===== src/rtl/ram_arb_pkg.sv =====
// ram_arb_pkg: shared definitions for the two-requester RAM port arbiter.
//   ADDR_W_DFLT / DATA_W_DFLT / RD_LAT_DFLT : default geometry and RAM read latency
//   req_id_t : requester index (two requesters -> one bit)
//   tag_t    : read-tracking pipeline entry (valid + requester id)
package ram_arb_pkg;

  localparam int ADDR_W_DFLT = 6;
  localparam int DATA_W_DFLT = 8;
  localparam int RD_LAT_DFLT = 2;

  typedef logic req_id_t;

  typedef struct packed {
    logic    vld;
    req_id_t id;
  } tag_t;

endpackage


===== src/rtl/ram_port_arbiter_if.sv =====
// ram_port_arbiter_if: request/response bundle between two requesters and the
// arbiter. Requester i occupies bit i of the 2-bit vectors and slice
// [i*W +: W] of the packed address/data vectors.
//   req_valid / req_ready : per-requester handshake (ready is one-hot or zero)
//   req_we                : 1 = write, 0 = read
//   req_addr / req_wdata  : per-requester address and write data
//   rsp_valid / rsp_data  : one-cycle read-data strobe and shared read data
// Modports: master = requester side, slave = arbiter side.
interface ram_port_arbiter_if
  import ram_arb_pkg::*;
#(
  parameter int ADDR_W = ADDR_W_DFLT,
  parameter int DATA_W = DATA_W_DFLT
);

  logic [1:0]          req_valid;
  logic [1:0]          req_ready;
  logic [1:0]          req_we;
  logic [2*ADDR_W-1:0] req_addr;
  logic [2*DATA_W-1:0] req_wdata;
  logic [1:0]          rsp_valid;
  logic [DATA_W-1:0]   rsp_data;

  modport master (
    output req_valid, req_we, req_addr, req_wdata,
    input  req_ready, rsp_valid, rsp_data
  );

  modport slave (
    input  req_valid, req_we, req_addr, req_wdata,
    output req_ready, rsp_valid, rsp_data
  );

endinterface


===== src/rtl/ram_arb_rr.sv =====
// ram_arb_rr: 2-way round-robin picker.
//   i_valid      : per-requester request valid
//   i_last_grant : requester granted most recently
//   o_grant      : one-hot grant (zero when nothing is valid)
// A lone requester always wins; on contention the requester that was not
// granted last wins.
module ram_arb_rr
  import ram_arb_pkg::*;
(
  input  logic [1:0] i_valid,
  input  req_id_t    i_last_grant,
  output logic [1:0] o_grant
);

  always_comb begin
    o_grant = 2'b00;
    case (i_valid)
      2'b01:   o_grant = 2'b01;
      2'b10:   o_grant = 2'b10;
      2'b11:   o_grant = i_last_grant ? 2'b01 : 2'b10;
      default: o_grant = 2'b00;
    endcase
  end

endmodule


===== src/rtl/ram_port_arbiter.sv =====
// ram_port_arbiter: shares one dual-port RAM (separate read and write ports,
// both clocked by clk) between two requesters.
//   clk, rst_n     : single clock, synchronous active-low reset
//   bus            : requester bundle (slave side)
//   ram_we, ram_write_addr, ram_data : RAM write port, one cycle after acceptance
//   ram_read_addr  : RAM read address, one cycle after acceptance, held otherwise
//   ram_q          : RAM read data, valid RD_LAT cycles after ram_read_addr
// At most one request is accepted per cycle. Each accepted read enters a
// 1+RD_LAT deep tag pipeline so its response strobe lines up with ram_q and
// responses come back in acceptance order.
module ram_port_arbiter
  import ram_arb_pkg::*;
#(
  parameter int ADDR_W = ADDR_W_DFLT,
  parameter int DATA_W = DATA_W_DFLT,
  parameter int RD_LAT = RD_LAT_DFLT
) (
  input  logic              clk,
  input  logic              rst_n,
  ram_port_arbiter_if.slave bus,
  output logic              ram_we,
  output logic [ADDR_W-1:0] ram_write_addr,
  output logic [DATA_W-1:0] ram_data,
  output logic [ADDR_W-1:0] ram_read_addr,
  input  logic [DATA_W-1:0] ram_q
);

  localparam int NTAG = 1 + RD_LAT;

  logic [1:0]        w_grant;
  logic [1:0]        w_accept;
  logic              w_any;
  req_id_t           w_id;
  logic              w_we;
  logic [ADDR_W-1:0] w_addr;
  logic [DATA_W-1:0] w_wdata;
  logic              w_rsp_vld;

  req_id_t           r_last_grant;
  logic              r_we_p0;
  logic [ADDR_W-1:0] r_waddr_p0;
  logic [DATA_W-1:0] r_wdata_p0;
  logic [ADDR_W-1:0] r_raddr_p0;
  tag_t              r_tag_p [NTAG];

  ram_arb_rr u_rr (
    .i_valid      (bus.req_valid),
    .i_last_grant (r_last_grant),
    .o_grant      (w_grant)
  );

  // Ready is forced low during reset so nothing is accepted on a reset edge.
  assign bus.req_ready = rst_n ? w_grant : 2'b00;

  assign w_accept = bus.req_valid & bus.req_ready;
  assign w_any    = |w_accept;
  assign w_id     = w_accept[1];
  assign w_we     = bus.req_we[w_id];
  assign w_addr   = w_id ? bus.req_addr[2*ADDR_W-1 -: ADDR_W]
                         : bus.req_addr[ADDR_W-1:0];
  assign w_wdata  = w_id ? bus.req_wdata[2*DATA_W-1 -: DATA_W]
                         : bus.req_wdata[DATA_W-1:0];

  always_ff @(posedge clk) begin
    if (!rst_n) begin
      r_last_grant <= 1'b1;
      r_we_p0      <= 1'b0;
      r_waddr_p0   <= '0;
      r_wdata_p0   <= '0;
      r_raddr_p0   <= '0;
      for (int i = 0; i < NTAG; i++) begin
        r_tag_p[i] <= '{vld: 1'b0, id: 1'b0};
      end
    end else begin
      // p0: registered request drives the RAM ports
      r_we_p0 <= w_any & w_we;
      if (w_any) begin
        r_last_grant <= w_id;
        if (w_we) begin
          r_waddr_p0 <= w_addr;
          r_wdata_p0 <= w_wdata;
        end else begin
          r_raddr_p0 <= w_addr;
        end
      end
      r_tag_p[0].vld <= w_any & ~w_we;
      if (w_any) begin
        r_tag_p[0].id <= w_id;
      end
      // p1..pRD_LAT: tag follows the read through the RAM latency
      for (int i = 1; i < NTAG; i++) begin
        r_tag_p[i] <= r_tag_p[i-1];
      end
    end
  end

  assign ram_we         = r_we_p0;
  assign ram_write_addr = r_waddr_p0;
  assign ram_data       = r_wdata_p0;
  assign ram_read_addr  = r_raddr_p0;

  // Last tag stage coincides with ram_q for that read; gated by rst_n so no
  // strobe escapes while reset is asserted.
  assign w_rsp_vld     = rst_n & r_tag_p[NTAG-1].vld;
  assign bus.rsp_valid = w_rsp_vld ? (r_tag_p[NTAG-1].id ? 2'b10 : 2'b01) : 2'b00;
  assign bus.rsp_data  = w_rsp_vld ? ram_q : '0;

endmodule


===== src/flat_wrapper.sv =====
// flat-port wrapper written by rule: the top's interface ports become plain ports
module ram_port_arbiter_flat import ram_arb_pkg::*;
#(
  parameter int ADDR_W = ADDR_W_DFLT,
  parameter int DATA_W = DATA_W_DFLT,
  parameter int RD_LAT = RD_LAT_DFLT
)
  (clk, rst_n, ram_we, ram_write_addr, ram_data, ram_read_addr, ram_q, bus_req_valid, bus_req_we, bus_req_addr, bus_req_wdata, bus_req_ready, bus_rsp_valid, bus_rsp_data);
  ram_port_arbiter_if #(.ADDR_W(ADDR_W), .DATA_W(DATA_W)) bus_i ();
  input  logic clk;
  input  logic rst_n;
  output logic ram_we;
  output logic [ADDR_W-1:0] ram_write_addr;
  output logic [DATA_W-1:0] ram_data;
  output logic [ADDR_W-1:0] ram_read_addr;
  input  logic [DATA_W-1:0] ram_q;
  input wire logic [$bits(bus_i.req_valid)-1:0] bus_req_valid;
  input wire logic [$bits(bus_i.req_we)-1:0] bus_req_we;
  input wire logic [$bits(bus_i.req_addr)-1:0] bus_req_addr;
  input wire logic [$bits(bus_i.req_wdata)-1:0] bus_req_wdata;
  output wire logic [$bits(bus_i.req_ready)-1:0] bus_req_ready;
  output wire logic [$bits(bus_i.rsp_valid)-1:0] bus_rsp_valid;
  output wire logic [$bits(bus_i.rsp_data)-1:0] bus_rsp_data;
  assign bus_i.req_valid = bus_req_valid;
  assign bus_i.req_we = bus_req_we;
  assign bus_i.req_addr = bus_req_addr;
  assign bus_i.req_wdata = bus_req_wdata;
  assign bus_req_ready = bus_i.req_ready;
  assign bus_rsp_valid = bus_i.rsp_valid;
  assign bus_rsp_data = bus_i.rsp_data;
  ram_port_arbiter #(.ADDR_W(ADDR_W), .DATA_W(DATA_W), .RD_LAT(RD_LAT)) u_core (.clk(clk), .rst_n(rst_n), .bus(bus_i), .ram_we(ram_we), .ram_write_addr(ram_write_addr), .ram_data(ram_data), .ram_read_addr(ram_read_addr), .ram_q(ram_q));
endmodule

===== config.mk =====
export PLATFORM = asap7
export DESIGN_NAME = ram_port_arbiter_flat
export DESIGN_NICKNAME = d
export VERILOG_FILES = /design/src/rtl/ram_arb_pkg.sv /design/src/rtl/ram_port_arbiter_if.sv /design/src/rtl/ram_arb_rr.sv /design/src/rtl/ram_port_arbiter.sv /design/src/flat_wrapper.sv
export SDC_FILE = /design/constraint.sdc
export NUM_CORES = 1
export LEC_CHECK = 0
export ABC_AREA = 0
export ABC_CLOCK_PERIOD_IN_PS = 430
export BUFFER_PORTS_ARGS = -buffer_cell BUFx2_ASAP7_75t_R
export CORE_MARGIN = 1
export CORE_UTILIZATION = 48
export CORNER = WC
export CTS_CLUSTER_SIZE = 25
export DETAILED_ROUTE_END_ITERATION = 16
export HOLD_SLACK_MARGIN = 15.0
export PLACE_DENSITY = 0.86
export REMOVE_ABC_BUFFERS = 1
export SYNTH_ARGS = -nofsm -noshare
export SYNTH_HDL_FRONTEND = slang
export SYNTH_SLANG_ARGS = --single-unit

===== constraint.sdc =====
# times in ps, capacitances in fF
create_clock -name clk -period 430 [get_ports clk]
set_clock_uncertainty 5 [all_clocks]
set_input_delay 64.5 -clock clk [delete_from_list [all_inputs] [get_ports clk]]
set_output_delay 64.5 -clock clk [all_outputs]
set_load 0.5 [all_outputs]

==> flow_metrics.env <==
export IMPL_die_w_um=8.56
export IMPL_critPathLaunch="u_core.r_last_grant"
export IMPL_die_y_um=8.56
export IMPL_cp_arrival_ps=320
export IMPL_critPathTopFamily="flip-flops"
export IMPL_core_area_um2=40.2
export IMPL_rows=23
export IMPL_wl_m3_um=186
export IMPL_finalMaxSlewViolations=0
export IMPL_ctsLongestPathBuffers=2
export IMPL_initial_core_util_pct=51.3
export IMPL_grt_max_degree=18
export IMPL_synth_warnings=1
export IMPL_fin_setup_tns_ps=0
export IMPL_viasPerCell=6.14
export IMPL_hp_start="bus_req_wdata[3]"
export IMPL_grt_pass1_vias=1558
export IMPL_finalPower_w=0.000121
export IMPL_drc=0
export IMPL_clk_pin_slew_ps=73
export IMPL_criticalPathCategory="reg2out"
export IMPL_cp_slowest_stage_delay_ps=120
export IMPL_yosysSeqAreaShare_pct=39.6
export IMPL_num_vias=1669
export IMPL_grt_pass1_wl_um=691
export IMPL_crit_chain="NAND2x1 -> AND3x1 -> BUFx2"
export IMPL_final_setup_viol_count=0
export IMPL_pwr_share_clk_pct=19.8
export IMPL_hold_path_class="in2reg"
export IMPL_drt_iter0_drc=9
export IMPL_rsz0062_at_grt="no"
export IMPL_power_density_mw_per_mm2=4670
export IMPL_critPathRequiredTime_ps=361
export IMPL_crit_path_end_kind="output pin"
export IMPL_syn_to_final_growth_pct=25.8
export IMPL_netSwitchingFraction_pct=26.0
export IMPL_clockRootBuffer="BUFx2"
export IMPL_drtAntennaViolNets=0
export IMPL_final_nets=269
export IMPL_synth_cells=160
export IMPL_synth_cell_area_um2=20.6
export IMPL_intPower_w=0.0000894
export IMPL_rr_startpoint="u_core.r_last_grant"
export IMPL_gp_congestion=0.501
export IMPL_slew_limit_headroom_pct=57.8
export IMPL_cts_tree="done"
export IMPL_wl_um=424
export IMPL_wl_m4_um=31
export IMPL_clkSinkCount=28
export IMPL_placed_cells=266
export IMPL_avgSynthCellArea_um2=0.129
export IMPL_status="completed"
export IMPL_synth_seq_cells=28
export IMPL_clock_latency_ps=75
export IMPL_hold_worst_slack_ps=28.8
export IMPL_cap_viol_max_count=0
export IMPL_hold_buffers=0
export IMPL_detail_route_first_pass_iterations=2
export IMPL_hold_violations=0
export IMPL_m2Wirelength_um=157
export IMPL_cts_buffers=3
export IMPL_start_kind="flop"
export IMPL_io_pins=75
export IMPL_worstMarginPinSlew_ps=135
export IMPL_fmax_ghz=2.57
export IMPL_dp_hpwl_um=353
export IMPL_mostFrequentLayoutCell="BUFx2"
export IMPL_min_period_over_period_pct=90.6
export IMPL_p_sw_w=0.0000316
export IMPL_grtUsageTotal_pct=7.11
export IMPL_drive_gt1_share_pct=54.0
export IMPL_p_leak_nw=325
export IMPL_final_cell_mix="BUFx2 (82), INVx1 (30), DFFHQNx1 (27), OA211x2 (22), AO21x1 (14)"
export IMPL_crit_path_top_delay_cell="DFFHQNx2"
export IMPL_fin_crit_ps=389
export IMPL_critPathBufInv=1
export IMPL_synth_cell_types=22
export IMPL_antenna_cells=0
export IMPL_die_area_um2=73.2
export IMPL_path_max_fanout=5
export IMPL_port_buffers=74
export IMPL_fin_util_pct=64.5
export IMPL_htreeDepth=1
export IMPL_final_cell_count_no_fill=272
export IMPL_sequentialPowerShare_pct=55.9
export IMPL_overflow=0
export IMPL_ir_worst_vdd_uv=2060
export IMPL_pwr_share_comb_pct=24.3
export IMPL_post_drt_wl_per_cell_um=1.56
==> state kept, by name (all words and copies together), names as in the netlist <==
name                   cells
u_core.ram_we              1
u_core.ram_read_addr       6
u_core.ram_write_addr      6
u_core.r_last_grant        1
u_core.ram_data            8
u_core.r_tag_p             6
==> cell families (layout without fill, tap and decap cells) <==
family | Yosys count | count (layout) | share of synthesized area, %
compound gates | 54 | 54 | 30.1
flops | 28 | 28 | 39.6
buf+inv | 48 | 114 | 16.9
simple gates | 30 | 30 | 13.4
==> cells in the mapped netlist (all sizes together) <==
| master | count | share of area (%) |
|---|---|---|
| NAND2 | 3 | 1.3 |
| OR3 | 6 | 2.5 |
| OR2 | 1 | 0.42 |
| NOR3 | 1 | 0.78 |
| INV | 31 | 6.8 |
| AO21 | 14 | 5.9 |
| NOR2 | 5 | 2.1 |
| OA21 | 2 | 0.99 |
| DFFHQN | 28 | 40 |
| AND2 | 1 | 0.71 |
| BUF | 17 | 10 |
| OA211 | 22 | 12 |
| AND3 | 13 | 5.6 |
| AO22 | 14 | 9.6 |
| OAI21 | 2 | 1.1 |
==> worst register-to-register path: cells and delay by family, from the launching register on <==
family / cells / stage delay (ps)
flip-flops: 1 / 120
buffers and inverters: 2 / 118
AO/OA/AOI/OAI: 3 / 115
==> final timing paths <==
kind                             end  slack [ps]  cells past startpoint
max                 bus_req_ready[0]          41                      3
min               u_core.ram_data[3]          29                      3
max reg2reg  u_core.ram_read_addr[5]          54                      5
min reg2reg     u_core.r_tag_p[0][4]          61                      1
==> stage by stage <==
stage	cell area, um2	setup slack (ps)
2_1_floorplan	18.5	61.7
3_3_place_gp	25.5	66.1
3_5_place_dp	25.5	59.8
4_1_cts	25.9	4.24
5_1_grt	26.0	28.1
6_report	26.0	40.6
==> power groups by stage <==
stage                     clock network (W)  logic [W]  registers, W
final                             0.0000240  0.0000295     0.0000678
after global routing              0.0000260  0.0000311     0.0000681
after CTS                         0.0000244  0.0000292     0.0000681
after detailed placement                  0  0.0000291     0.0000705
after global placement                    0  0.0000289     0.0000704
after floorplan                           0  0.0000165     0.0000705
==> cell type report <==
| class | count | area (um2) |
|---|---|---|
| Clock buffer | 3 | 0.219 |
| Clock inverter | 1 | 0.0729 |
| Fill cell | 233 | 14.3 |
| Inverter | 31 | 1.40 |
| Multi-Input combinational cell | 84 | 8.98 |
| Sequential cell | 28 | 8.18 |
| Tap cell | 46 | 1.34 |
| Timing Repair Buffer | 79 | 5.76 |
==> metal layers <==
| layer | up-vias | share of wire [%] | GRT usage (%) |
|---|---|---|---|
| M1 | 673 | - | - |
| M2 | 807 | 37 | 15.0 |
| M3 | 130 | 44 | 13.1 |
| M4 | 59 | 7.3 | 1.75 |
| M5 | 0 | 12 | 5.10 |
| M6 | 0 | 0 | 0 |
| M7 | - | 0 | 0 |
==> timing repair <==
| item | in CTS | in global routing |
|---|---|---|
| resized for setup | 0 | 1 |
| endpoints found under the setup margin | 1 | 1 |
| pin swaps | 1 | 0 |
| cloned | 0 | 0 |
| setup buffers | 1 | 1 |
Power figures use the tool's default switching activity.
